[config.mk]
export PLATFORM = asap7
export DESIGN_NAME = mult_share_arbiter
export DESIGN_NICKNAME = d
export VERILOG_FILES = /design/src/rtl/mult_share_arbiter.sv
export SDC_FILE = /design/constraint.sdc
export NUM_CORES = 1
export LEC_CHECK = 0
export BUFFER_PORTS_ARGS = -buffer_cell BUFx2_ASAP7_75t_R
export CAP_MARGIN = 15
export CORE_MARGIN = 1.2
export CORE_UTILIZATION = 40
export CORNER = BC
export CTS_BUF_LIST = BUFx16f_ASAP7_75t_R
export CTS_CLUSTER_DIAMETER = 5
export DETAILED_ROUTE_END_ITERATION = 16
export GPL_TIMING_DRIVEN = 0
export PLACE_DENSITY = 0.78
export SLEW_MARGIN = 30
export SYNTH_ARGS = -nofsm -noshare
export SYNTH_HDL_FRONTEND = slang
export SYNTH_SLANG_ARGS = --single-unit
[constraint.sdc]
# times in ps, capacitances in fF
create_clock -name clk -period 300 [get_ports clk]
set_input_delay 45 -clock clk [delete_from_list [all_inputs] [get_ports clk]]
set_output_delay 45 -clock clk [all_outputs]
set_load 1 [all_outputs]
[src/rtl/mult_share_arbiter.sv]
// Round-robin sharing of one registered 32x32 multiplier (low-32 result) between NUM_REQ
// requesters, with an ID tag pipe matching the multiplier latency and a one-entry result buffer each.
module mult_share_arbiter #(
   parameter int NUM_REQ = 4,
   parameter int MUL_LAT = 1
) (
   input  logic                  clk,
   input  logic                  rst_n,
   input  logic [NUM_REQ-1:0]    req_valid,
   output logic [NUM_REQ-1:0]    req_ready,
   input  logic [32*NUM_REQ-1:0] req_op_a,
   input  logic [32*NUM_REQ-1:0] req_op_b,
   output logic [NUM_REQ-1:0]    rsp_valid,
   input  logic [NUM_REQ-1:0]    rsp_ready,
   output logic [32*NUM_REQ-1:0] rsp_result,
   output logic                  mul_en,
   output logic [31:0]           mul_op_a,
   output logic [31:0]           mul_op_b,
   input  logic [31:0]           mul_result,
   output logic                  busy
);

   localparam int ID_W = (NUM_REQ > 1) ? $clog2(NUM_REQ) : 1;

   logic [NUM_REQ-1:0] pending;
   logic [NUM_REQ-1:0] eligible;
   logic [ID_W-1:0]    rr_ptr;
   logic [ID_W-1:0]    gnt_idx;
   logic               gnt_any;
   logic [MUL_LAT-1:0] tag_vld;
   logic [ID_W-1:0]    tag_id [MUL_LAT];

   // A result still buffered (or in flight) blocks a new grant to the same requester.
   assign eligible = req_valid & ~pending;

   always_comb begin
      // NOTE: every output of this block gets a default first, so no path can infer a latch.
      gnt_any = 1'b0;
      gnt_idx = '0;
      for (int off = 1; off <= NUM_REQ; off++) begin
         int cand;
         cand = int'(rr_ptr) + off;
         if (cand >= NUM_REQ) cand = cand - NUM_REQ;
         for (int i = 0; i < NUM_REQ; i++) begin
            if (!gnt_any && rst_n && (i == cand) && eligible[i]) begin
               gnt_any = 1'b1;
               gnt_idx = ID_W'(i);
            end
         end
      end
   end

   always_comb begin
      req_ready = '0;
      mul_op_a  = '0;
      mul_op_b  = '0;
      for (int i = 0; i < NUM_REQ; i++) begin
         if (gnt_any && (gnt_idx == ID_W'(i))) begin
            req_ready[i] = 1'b1;
            mul_op_a     = req_op_a[32*i +: 32];
            mul_op_b     = req_op_b[32*i +: 32];
         end
      end
   end

   assign mul_en = gnt_any;
   assign busy   = |pending;

   always_ff @(posedge clk or negedge rst_n) begin
      if (!rst_n) begin
         rr_ptr     <= ID_W'(NUM_REQ - 1);
         pending    <= '0;
         rsp_valid  <= '0;
         rsp_result <= '0;
         tag_vld    <= '0;
      end else begin
         // NOTE: all state updates are non-blocking so every bit sees pre-edge values.
         if (gnt_any) rr_ptr <= gnt_idx;
         tag_vld[0] <= gnt_any;
         for (int s = 1; s < MUL_LAT; s++) tag_vld[s] <= tag_vld[s-1];
         for (int i = 0; i < NUM_REQ; i++) begin
            if (req_ready[i])
               pending[i] <= 1'b1;
            else if (rsp_valid[i] && rsp_ready[i])
               pending[i] <= 1'b0;
            if (tag_vld[MUL_LAT-1] && (tag_id[MUL_LAT-1] == ID_W'(i))) begin
               rsp_valid[i]           <= 1'b1;
               rsp_result[32*i +: 32] <= mul_result;
            end else if (rsp_valid[i] && rsp_ready[i]) begin
               rsp_valid[i] <= 1'b0;
            end
         end
      end
   end

   // NOTE: tag ids mean nothing unless the matching tag_vld bit is set, so they carry no reset.
   always_ff @(posedge clk) begin
      tag_id[0] <= gnt_idx;
      for (int s = 1; s < MUL_LAT; s++) tag_id[s] <= tag_id[s-1];
   end

endmodule

==> Flow_metrics.wiki, run 1 <==
{| class="wikitable"
! Metric !! Value
|-
| Status || finished, violations left
|-
| Violations in the final reports || setup timing
|-
| Remaining antenna violation count || 0
|-
| DRC errors left || 0
|-
| Leading cell type in the layout, fill and taps excluded || BUFx2
|-
| Clock latency at the later pin of the worst-skew pair || 46 ps
|-
| Timing startpoint of the critical path || rr_ptr[0]
|-
| Core occupancy in the finished layout || 0.6209
|-
| Synth-to-layout area growth || 50.94%
|-
| Maximum ir drop on the vdd rail || 0.008410 V
|-
| Reg2reg end || pending[0]
|-
| Final slew viol count || 0
|-
| Clk sinks || 141
|-
| Largest net degree at the start of global routing || 58
|-
| Row Count || 64
|-
| Endpoint kind of the worst setup timing path || output port
|-
| Startpoint class of the critical path || register
|-
| Final Hold Slack || 7.675 ps
|-
| Final weighted congestion in routability-driven placement || 0.6219
|-
| Vias in the first global route || 12195
|-
| Clock root buffer || BUFx16f
|-
| Last element of the critical path || mul_op_b[2]
|-
| Global route overflow || 0
|-
| CTS tree || done
|-
| Final setup slack of the worst path || -73.08 ps
|-
| Critical Path Fanout Max || 7
|-
| Die width || 20.09 um
|-
| RSZ-0062 raised after global routing || true
|-
| PwrDens || 33310 mW/mm^2
|-
| Deepest clock path buffer count || 2
|-
| DR vias || 12999
|-
| Worst Reg-to-Reg Cells || 10
|-
| Syn. warnings || 1
|-
| Post-synth cell types || 28
|-
| Final hold viol count || 0
|-
| H-Tree Depth || 4
|-
| Top-level port count || 500
|-
| Nets || 2026
|-
| Wire length of the first global-routing pass || 7028 um
|-
| Start-to-end type of the worst setup path || reg -> out
|-
| Share of cells above drive strength 1 || 0.4549
|-
| Cell total after placement || 1785
|-
| R2r startpoint || rr_ptr[1]
|-
| Final Cycle Share || 1.244
|-
| Starting density of the core || 0.4114
|-
| Fin area || 188.9 sq um
|-
| Routed len/inst || 2.591 um
|-
| Worst hold path depth || 2
|-
| Sum of negative setup slack || -4329 ps
|-
| Max_cap viols || 0
|-
| Static leakage power || 0.1160 uW
|-
| Tot GR Track Use || 0.1404
|-
| PortBufs || 499
|-
| Final setup vio count || 69
|-
| Pin slew with the least headroom to its limit || 88.99 ps
|-
| Arrival time at the worst endpoint || 328 ps
|-
| Average cell area after synthesis || 0.1229 sq um
|-
| Cell area after synthesis || 125.1 sq um
|-
| Cell count after synthesis || 1018
|-
| Layout Skew || 4.057 ps
|-
| Placed inst area || 172.0 sq um
|-
| Commonest non-fill, non-tap cells in the layout || 492 x BUFx2, 264 x AND3x1, 143 x INVx1, 139 x DFFASRHQNx1, 139 x TIEHIx1
|-
| First drt pass iteration count || 4
|-
| Post-Route WL || 4842 um
|-
| Portion of the post-synthesis area used by sequential elements || 0.4257
|-
| Initial detailed-routing violation count || 261
|-
| Path type of the worst min-delay path || in -> reg
|-
| Number of diodes || 0
|-
| Flops & latches, synth || 141
|-
| Via count normalized by instance count || 6.955
|-
| TritonCTS Buffers || 17
|-
| Clock input transition at the sequential cells of the worst setup and hold paths || 9 ps
|-
| Height of the die || 20.09 um
|-
| Fin cells || 1869
|-
| Critical Path RT || 255 ps
|-
| Max-slew headroom || 0.7219
|-
| Shortest period the worst path allows || 373.1 ps
|-
| Std-Cell Core Area || 304.2 sq um
|-
| Estimated wirelength of the detail-placed design || 3829 um
|-
| Die footprint || 403.5 sq um
|-
| Maximum clock rate || 2680 MHz
|-
| Setup slack on the worst flop-to-flop path || 46 ps
|}
==> registers in the layout, indices dropped and copies added (netlist names) <==
name	flops
tag_vld	1
rsp_result	128
rr_ptr	2
pending	4
tag_id	2
rsp_valid	4
==> cell type report <==
type                       instances  area [sq um]
timing repair inverter             1       0.04374
inverter                         142         6.284
tie                              139         6.080
fill                            1650         115.3
buffer                            81         9.390
sequential                       141         53.28
clock buffer                      17         5.453
tap                              128         3.732
clock inverter                    15         1.035
timing repair buffer             554         43.86
multi-input combinational        651         59.73
==> synthesized netlist by cell type (all sizes together) <==
master,count,share of area
OA211,1,0.00093
AO32,1,0.00093
AOI21,7,0.0065
AND2,104,0.073
AO221,2,0.0023
AND4,4,0.0033
OAI21,4,0.0037
AND3,267,0.19
OA21,8,0.0065
AO21,134,0.094
NAND3,3,0.0038
BUF,83,0.052
DFFHQN,2,0.0047
OA31,1,0.0017
INV,142,0.050
XNOR2,1,0.0013
OR3,7,0.0050
TIEHI,1,0.00035
NAND2,5,0.0035
NOR2,34,0.024
OR2,2,0.0014
OR4,66,0.054
DFFASRHQN,139,0.42
==> repair_timing <==
action | 4_1_cts | 5_1_grt
gates resized for setup | 181 | 15
gates cloned | 9 | 3
hold buffers | 4 | 0
endpoints found under the setup margin | 69 | 69
pin swaps | 68 | 31
hold endpoints to repair | 9 | 0
setup buffers | 35 | 3
==> where the power goes <==
part	leakage [uW]	total, uW	internal [uW]	switching, uW
clock	0.00621	866	537	329
sequential	0.0158	1270	1120	148
combinational	0.0940	4150	2300	1860
total	0.116	6290	3960	2330
==> logic make-up after synthesis <==
| family | Yosys count | synth area share |
|---|---|---|
| simple gates | 492 | 0.3544 |
| buf+inv | 225 | 0.1018 |
| compound gates | 158 | 0.1164 |
| flops | 141 | 0.4257 |
| xor+xnor | 1 | 0.001282 |
| other cells | 1 | 0.0003495 |
==> metal layers <==
metal	wire length, um	part of all wire	track usage
M7	0	0	0
M6	5	0.0010	0
M5	472	0.097	0.08308
M4	811	0.17	0.08155
M3	2184	0.45	0.2704
M2	1370	0.28	0.2598
==> how the worst min path moves through the flow <==
stage	start	to	slack [ps]
after global placement	rsp_valid[1]	rsp_valid[1]	38
after floorplan	rst_n	rr_ptr[0]	19
after CTS	rsp_ready[0]	rsp_valid[0]	5
after detailed placement	rsp_valid[0]	rsp_valid[0]	39
final	rsp_ready[3]	rsp_valid[3]	8
after global routing	rsp_ready[0]	rsp_valid[0]	5
==> worst max-delay path: stages (launching register included) <==
cell and delay, ps:
DFFASRHQNx1 48, BUFx3 17, XNOR2x2 24, AND3x1 14, AO21x2 23, OA31x2 23
OA211x2 35, BUFx6f 21, BUFx12f 17, AND3x1 13, OR4x1 26, BUFx3 16
==> metrics by stage <==
stage	total power, uW	setup slack (ps)
after global routing	6477	-81.24
after floorplan	3554	2.411
after global placement	4706	-261.2
final	6291	-73.08
after CTS	6238	-70.17
after detailed placement	4722	-99.33
Power figures use the tool's default switching activity.
==> run 2: changes to the inputs <==
--- a/config.mk
+++ b/config.mk
@@ -5,6 +5,7 @@
 export SDC_FILE = /design/constraint.sdc
 export NUM_CORES = 1
 export LEC_CHECK = 0
+export ABC_AREA = 1
 export BUFFER_PORTS_ARGS = -buffer_cell BUFx2_ASAP7_75t_R
 export CAP_MARGIN = 15
 export CORE_MARGIN = 1.2
@@ -14,7 +15,7 @@
 export CTS_CLUSTER_DIAMETER = 5
 export DETAILED_ROUTE_END_ITERATION = 16
 export GPL_TIMING_DRIVEN = 0
-export PLACE_DENSITY = 0.78
+export PLACE_DENSITY = 0.76
 export SLEW_MARGIN = 30
 export SYNTH_ARGS = -nofsm -noshare
 export SYNTH_HDL_FRONTEND = slang
==> Flow_metrics.wiki, run 2 <==
{| class="wikitable"
! Metric !! Value
|-
| Critical Path Fanout Max || 10
|-
| Maximum clock rate || 2388 MHz
|-
| Multi-input gate area || 73.92 sq um
|-
| Pin slew with the least headroom to its limit || 104.4 ps
|-
| Starting density of the core || 0.4100
|-
| Fillers || 1907
|-
| Static leakage power || 0.1161 uW
|-
| Fin cells || 2072
|-
| Worst-path cell with the longest stage delay || DFFASRHQNx1
|-
| Wire length of the first global-routing pass || 6969 um
|-
| Internal || 3755 uW
|-
| Sequential cell fraction of total power || 0.202
|-
| Post-synth ARST share || 0.9858
|-
| Core occupancy in the finished layout || 0.5872
|-
| Average cell area after synthesis || 0.1174 sq um
|-
| Via count normalized by instance count || 6.240
|-
| Final Cycle Share || 1.396
|-
| Fraction of power consumed by combinational cells || 0.660
|-
| Area leader, netlist || DFFASRHQNx1
|-
| Flops & latches, synth || 141
|-
| Leading post-synthesis cells by cell area || DFFASRHQNx1 36%, NOR2x1 13%, INVx1 8.7%
|-
| Delay of the slowest critical-path stage || 49 ps
|-
| Endpoint kind of the worst setup timing path || output port
|-
| Syn. warnings || 1
|-
| CTS tree || done
|-
| Final weighted congestion in routability-driven placement || 0.6321
|-
| Sum of negative setup slack || -7724 ps
|-
| Fraction of power spent switching nets || 0.4320
|-
| Leading cell type in the layout, fill and taps excluded || BUFx2
|-
| Count leader, synth || INVx1
|-
| Cell area after synthesis || 144.8 sq um
|-
| Remaining antenna violation count || 0
|-
| Cell count after synthesis || 1233
|-
| Status || finished, violations left
|-
| Fin area || 207.4 sq um
|-
| Global route overflow || 0
|-
| Startpoint class of the critical path || register
|-
| Final setup vio count || 70
|-
| PortBufs || 499
|-
| Deepest clock path buffer count || 2
|-
| Registers with the most flip-flops || rsp_result x128, pending x4, rsp_valid x4
|-
| Initial detailed-routing violation count || 205
|-
| Height of the die || 21.42 um
|-
| Synth-to-layout area growth || 43.22%
|-
| Post-synth cell types || 28
|-
| Dominant delay contributor by cell family on the critical path || simple AND/OR/NAND/NOR gates
|-
| Maximum ir drop on the vdd rail || 0.007960 V
|-
| Flip-flop count of the largest register, all copies and words added || 128
|-
| Row Count || 69
|-
| Clock latency at the later pin of the worst-skew pair || 48 ps
|-
| Clock input transition at the sequential cells of the worst setup and hold paths || 11 ps
|-
| PwrDens || 31880 mW/mm^2
|-
| First drt pass iteration count || 4
|-
| Path type of the worst min-delay path || in -> reg
|-
| Shortest period the worst path allows || 418.8 ps
|-
| DR vias || 12929
|-
| Proportion of netlist area held by the largest area contributor || 0.3639
|-
| Clock root buffer || BUFx16f
|-
| Final slew viol count || 0
|-
| Final setup slack of the worst path || -118.8 ps
|-
| Routed len/inst || 2.309 um
|-
| Vias in the first global route || 12214
|-
| Number of diodes || 0
|-
| Post-Route WL || 4785 um
|-
| Estimated wirelength of the detail-placed design || 3970 um
|-
| Die footprint || 459.0 sq um
|-
| Critical Path RT || 255 ps
|-
| Portion of the post-synthesis area used by sequential elements || 0.3680
|-
| DRC errors left || 0
|-
| Start-to-end type of the worst setup path || reg -> out
|-
| Net Sw Power || 2856 uW
|-
| Number of buffers and inverters on the critical path || 5
|-
| Reg with most FFs || rsp_result
|-
| TritonCTS Buffers || 17
|-
| Max-slew headroom || 0.6736
|-
| Final hold viol count || 0
|-
| Cells traversed along the worst timing path || INVx2 -> AND3x4 -> OAI21x1 -> NAND3x2 -> AOI211x1 -> NAND3x2 -> BUFx3 -> NOR2x2 -> NAND3x1 -> NAND3x1 -> BUFx6f -> BUFx12f -> OAI21x1 -> NOR2x1 -> NAND2x1 -> BUFx2
|-
| Violations in the final reports || setup timing
|-
| Register area || 53.28 sq um
|-
| Power after layout || 6611 uW
|-
| Layout Skew || 4.887 ps
|-
| RSZ-0062 raised after global routing || true
|-
| Nets || 2219
|-
| Cell total after placement || 2011
|-
| Prevailing post-synth register cell || DFFASRHQNx1
|-
| Most numerous cell types in the synthesized netlist || 288 x INVx1, 216 x NOR2x1, 139 x DFFASRHQNx1
|-
| Share of cells above drive strength 1 || 0.3490
|-
| Std-Cell Core Area || 353.1 sq um
|-
| Tot GR Track Use || 0.1227
|-
| Placed inst area || 193.8 sq um
|-
| Clk sinks || 141
|-
| Arrival time at the worst endpoint || 374 ps
|-
| Clock network power share || 0.137
|-
| Commonest non-fill, non-tap cells in the layout || 509 x BUFx2, 285 x INVx1, 204 x NOR2x1, 139 x DFFASRHQNx1, 139 x TIEHIx1
|-
| Max_cap viols || 0
|-
| Top-level port count || 500
|-
| Largest net degree at the start of global routing || 54
|-
| Die width || 21.42 um
|-
| H-Tree Depth || 4
|}
==> run 2: changes by cell type in the layout (fill, tap and decap cells not counted), moves of 70 or more <==
cell,change
OAI21x1,+70
AND3x1,-198
NAND2x1,+129
AND2x2,-93
NOR2x1,+170
INVx1,+142
==> run 2: through the flow <==
stage / setup WS [ps] / hold slack (ps)
2_1_floorplan: -51.03 / 19.21
3_3_place_gp: -322.5 / 38.34
3_5_place_dp: -132.5 / 39.38
4_1_cts: -116.5 / 3.714
5_1_grt: -137.4 / 3.164
6_report: -118.8 / 4.058
==> run 2: metal layers <==
| layer | up-vias | GRT usage | routed length, um |
|---|---|---|---|
| M7 | - | 0 | 0 |
| M6 | 6 | 0.002042 | 11 |
| M5 | 6 | 0.06458 | 440 |
| M4 | 340 | 0.08091 | 838 |
| M3 | 1156 | 0.2210 | 2037 |
| M2 | 6477 | 0.2429 | 1456 |
| M1 | 4944 | - | - |
==> run 2: final timing paths <==
kind | startpoint | to | slack (ps) | cells past startpoint
setup / recovery | rr_ptr[1] | mul_op_b[4] | -119 | 16
hold / removal | rsp_ready[3] | rsp_valid[3] | 4 | 2
setup reg to reg | rr_ptr[1] | pending[3] | -12 | 16
hold reg to reg | rsp_valid[3] | rsp_valid[3] | 40 | 1
max in group asynchronous | rst_n | rsp_result[92] | 237 | 3
min in group asynchronous | rst_n | rsp_result[81] | 10 | 2
==> run 2: logic make-up (layout without fill, tap and decap cells) <==
family                 count (synthesis)  after routing  synth area share
buffers and inverters                362            925            0.1285
flip-flops                           141            141            0.3680
AO/OA/AOI/OAI                        216            216            0.1469
AND/OR/NAND/NOR                      513            513            0.3563
other                                  1            139         0.0003021
==> run 2: cell type report <==
class / count / share of cell area
Multi-Input combinational cell: 729 / 0.3565
Sequential cell: 141 / 0.2569
Timing Repair Buffer: 531 / 0.1991
Inverter: 292 / 0.06223
Buffer: 70 / 0.04156
Tie cell: 139 / 0.02932
Clock buffer: 17 / 0.02630
Tap cell: 138 / 0.01941
Clock inverter: 15 / 0.008649
==> run 2: power by group through the flow <==
| stage | Sequential [uW] | Combinational [uW] | Clock, uW |
|---|---|---|---|
| 2_1_floorplan | 1330 | 2750 | 0 |
| 3_3_place_gp | 1350 | 3970 | 0 |
| 3_5_place_dp | 1350 | 4000 | 0 |
| 4_1_cts | 1340 | 4250 | 911 |
| 5_1_grt | 1350 | 4570 | 937 |
| 6_report | 1340 | 4370 | 908 |
==> run 2: timing repair <==
action / in CTS / in global routing
hold buffers: 1 / 0
setup endpoints to repair: 73 / 74
setup buffers: 20 / 3
cloned: 2 / 4
endpoints found under the hold margin: 14 / 0
pin swaps: 11 / 18
resized for setup: 48 / 37
==> run 3: changes to the inputs <==
--- a/config.mk
+++ b/config.mk
@@ -6,12 +6,11 @@
 export NUM_CORES = 1
 export LEC_CHECK = 0
 export ABC_AREA = 1
-export BUFFER_PORTS_ARGS = -buffer_cell BUFx2_ASAP7_75t_R
+export BUFFER_PORTS_ARGS = -buffer_cell BUFx4_ASAP7_75t_R
 export CAP_MARGIN = 15
 export CORE_MARGIN = 1.2
 export CORE_UTILIZATION = 40
 export CORNER = BC
-export CTS_BUF_LIST = BUFx16f_ASAP7_75t_R
 export CTS_CLUSTER_DIAMETER = 5
 export DETAILED_ROUTE_END_ITERATION = 16
 export GPL_TIMING_DRIVEN = 0
==> Flow_metrics.wiki, run 3 (same netlist as run 2, synthesis figures left out) <==
{| class="wikitable"
! Metric !! Value
|-
| Pin slew with the least headroom to its limit || 148.9 ps
|-
| Share of cells above drive strength 1 || 0.3841
|-
| Register area || 53.28 sq um
|-
| Setup slack on the worst flop-to-flop path || -13 ps
|-
| Initial detailed-routing violation count || 183
|-
| Global route overflow || 0
|-
| CTS tree || done
|-
| Critical Path Fanout Max || 10
|-
| DRC errors left || 0
|-
| Final Cycle Share || 1.463
|-
| H-Tree Depth || 4
|-
| Via count normalized by instance count || 6.340
|-
| Final weighted congestion in routability-driven placement || 0.6015
|-
| Remaining antenna violation count || 0
|-
| Arrival time at the worst endpoint || 394 ps
|-
| Starting density of the core || 0.4100
|-
| Sum of negative setup slack || -8856 ps
|-
| Path type of the worst min-delay path || in -> reg
|-
| Worst Reg-to-Reg Cells || 17
|-
| DR vias || 13371
|-
| Startpoint class of the critical path || register
|-
| Top-level port count || 500
|-
| Worst hold path depth || 2
|-
| Nets || 2256
|-
| Largest net degree at the start of global routing || 47
|-
| Final setup vio count || 70
|-
| Deepest clock path buffer count || 2
|-
| R2r startpoint || rr_ptr[0]
|-
| Status || finished, violations left
|-
| RSZ-0062 raised after global routing || true
|-
| Clock root buffer || BUFx4
|-
| Final setup slack of the worst path || -138.9 ps
|-
| Flip-flop count of the largest register, all copies and words added || 128
|-
| Static leakage power || 0.1436 uW
|-
| Max-slew headroom || 0.5348
|-
| Fin area || 230.8 sq um
|-
| Height of the die || 21.42 um
|-
| Std-Cell Core Area || 353.1 sq um
|-
| Endpoint kind of the worst setup timing path || output port
|-
| Start-to-end type of the worst setup path || reg -> out
|-
| Multi-input gate area || 77.84 sq um
|-
| Max_cap viols || 0
|-
| Leading cell type in the layout, fill and taps excluded || BUFx4
|-
| Clock input transition at the sequential cells of the worst setup and hold paths || 15 ps
|-
| Final hold viol count || 0
|-
| Maximum ir drop on the vdd rail || 0.009945 V
|-
| Critical Path RT || 255 ps
|-
| Violations in the final reports || setup timing
|-
| Row Count || 69
|-
| TritonCTS Buffers || 17
|-
| Routed len/inst || 2.428 um
|-
| Reg2reg end || pending[3]
|-
| Vias in the first global route || 12524
|-
| PwrDens || 32000 mW/mm^2
|-
| Shortest period the worst path allows || 438.9 ps
|-
| Worst hold start || mul_result[7]
|-
| Clock latency at the later pin of the worst-skew pair || 62 ps
|-
| Placed inst area || 208.3 sq um
|-
| Wire length of the first global-routing pass || 7257 um
|-
| Fillers || 1867
|-
| Reg with most FFs || rsp_result
|-
| Maximum clock rate || 2279 MHz
|-
| PortBufs || 499
|-
| Destination of the worst hold path || rsp_result[7]
|-
| Post-Route WL || 5120 um
|-
| Commonest non-fill, non-tap cells in the layout || 453 x BUFx4, 285 x INVx1, 184 x NOR2x1, 139 x DFFASRHQNx1, 139 x TIEHIx1
|-
| Fin cells || 2109
|-
| Die width || 21.42 um
|-
| Registers with the most flip-flops || rsp_result x128, pending x4, rsp_valid x4
|-
| First drt pass iteration count || 4
|-
| Clk sinks || 141
|-
| Number of diodes || 0
|-
| Cell total after placement || 2011
|-
| Final slew viol count || 0
|-
| Die footprint || 459.0 sq um
|-
| Layout Skew || 3.553 ps
|-
| Estimated wirelength of the detail-placed design || 4164 um
|-
| Tot GR Track Use || 0.1288
|-
| Synth-to-layout area growth || 59.44%
|}
-- run 3: cell count changes in the layout (fill, tap and decap cells not counted), sizes merged --
cell / previous run / this run
BUF: 618 / 657
INV: 305 / 303
-- run 3: worst max-delay path, cell delays in order, from the launching register on --
cell	delay, ps
DFFASRHQNx1	42
BUFx6f	19
INVx3	6
AND3x4	22
OAI21x1	14
NAND3x2	17
AOI211x1	19
NAND3x2	30
NOR2x1	15
NOR2x1	15
OAI21x1	15
NOR2x1	15
AND2x4	21
BUFx12f	17
BUFx12f	16
NAND2x1	10
NAND2x1	10
BUFx4	18
-- run 3: repair_timing --
item                                    CTS  global route
endpoints found under the hold margin    47             1
gates resized for setup                  94           130
hold buffers                              3             1
endpoints found under the setup margin   73            73
pin swaps                                28            72
setup buffers                            32            22
cloned                                    4             7
-- run 3: per-stage QoR --
stage	power (uW)	util	hold WS (ps)	setup WS [ps]
6_report	7387	0.6537	0.4586	-138.9
5_1_grt	7631	0.6537	0.01333	-154.0
4_1_cts	6980	0.6272	2.091	-137.6
3_5_place_dp	5863	0.5899	39.83	-162.5
3_3_place_gp	5837	0.5872	39.24	-220.5
2_1_floorplan	4078	-	19.21	-51.03
-- run 3: layer usage --
metal  global-route usage  vias to the layer above  wire (um)
M1                      -                     5003          -
M2                 0.2495                     6891       1578
M3                 0.2355                     1128       2242
M4                0.08911                      343        846
M5                0.06581                        4        453
M6                      0                        2          0
M7                      0                        -          0
-- run 3: power by group --
part | switching (uW) | total [uW] | leakage (uW) | internal (uW)
sequential | 178 | 1330 | 0.0159 | 1160
clock | 321 | 697 | 0.00451 | 376
combinational | 2550 | 5360 | 0.123 | 2800
total | 3050 | 7390 | 0.144 | 4330
-- run 3: how the worst max path moves through the flow --
stage,startpoint,endpoint,slack [ps],cells after the start
after floorplan,rr_ptr[1],mul_op_a[0],-51,16
after global placement,rst_n,mul_op_b[2],-220,16
after detailed placement,rst_n,mul_op_a[8],-163,18
after CTS,rr_ptr[1],mul_op_b[4],-138,17
after global routing,rr_ptr[0],mul_op_b[12],-154,17
final,rr_ptr[0],mul_op_b[12],-139,17
-- run 3: layout make-up --
cell class | count | share of cell area
Inverter | 292 | 0.05609
Buffer | 70 | 0.04358
Tie cell | 139 | 0.02634
Clock inverter | 13 | 0.007137
Tap cell | 138 | 0.01743
Multi-Input combinational cell | 729 | 0.3372
Sequential cell | 141 | 0.2308
Timing Repair Buffer | 568 | 0.2653
Clock buffer | 19 | 0.01611
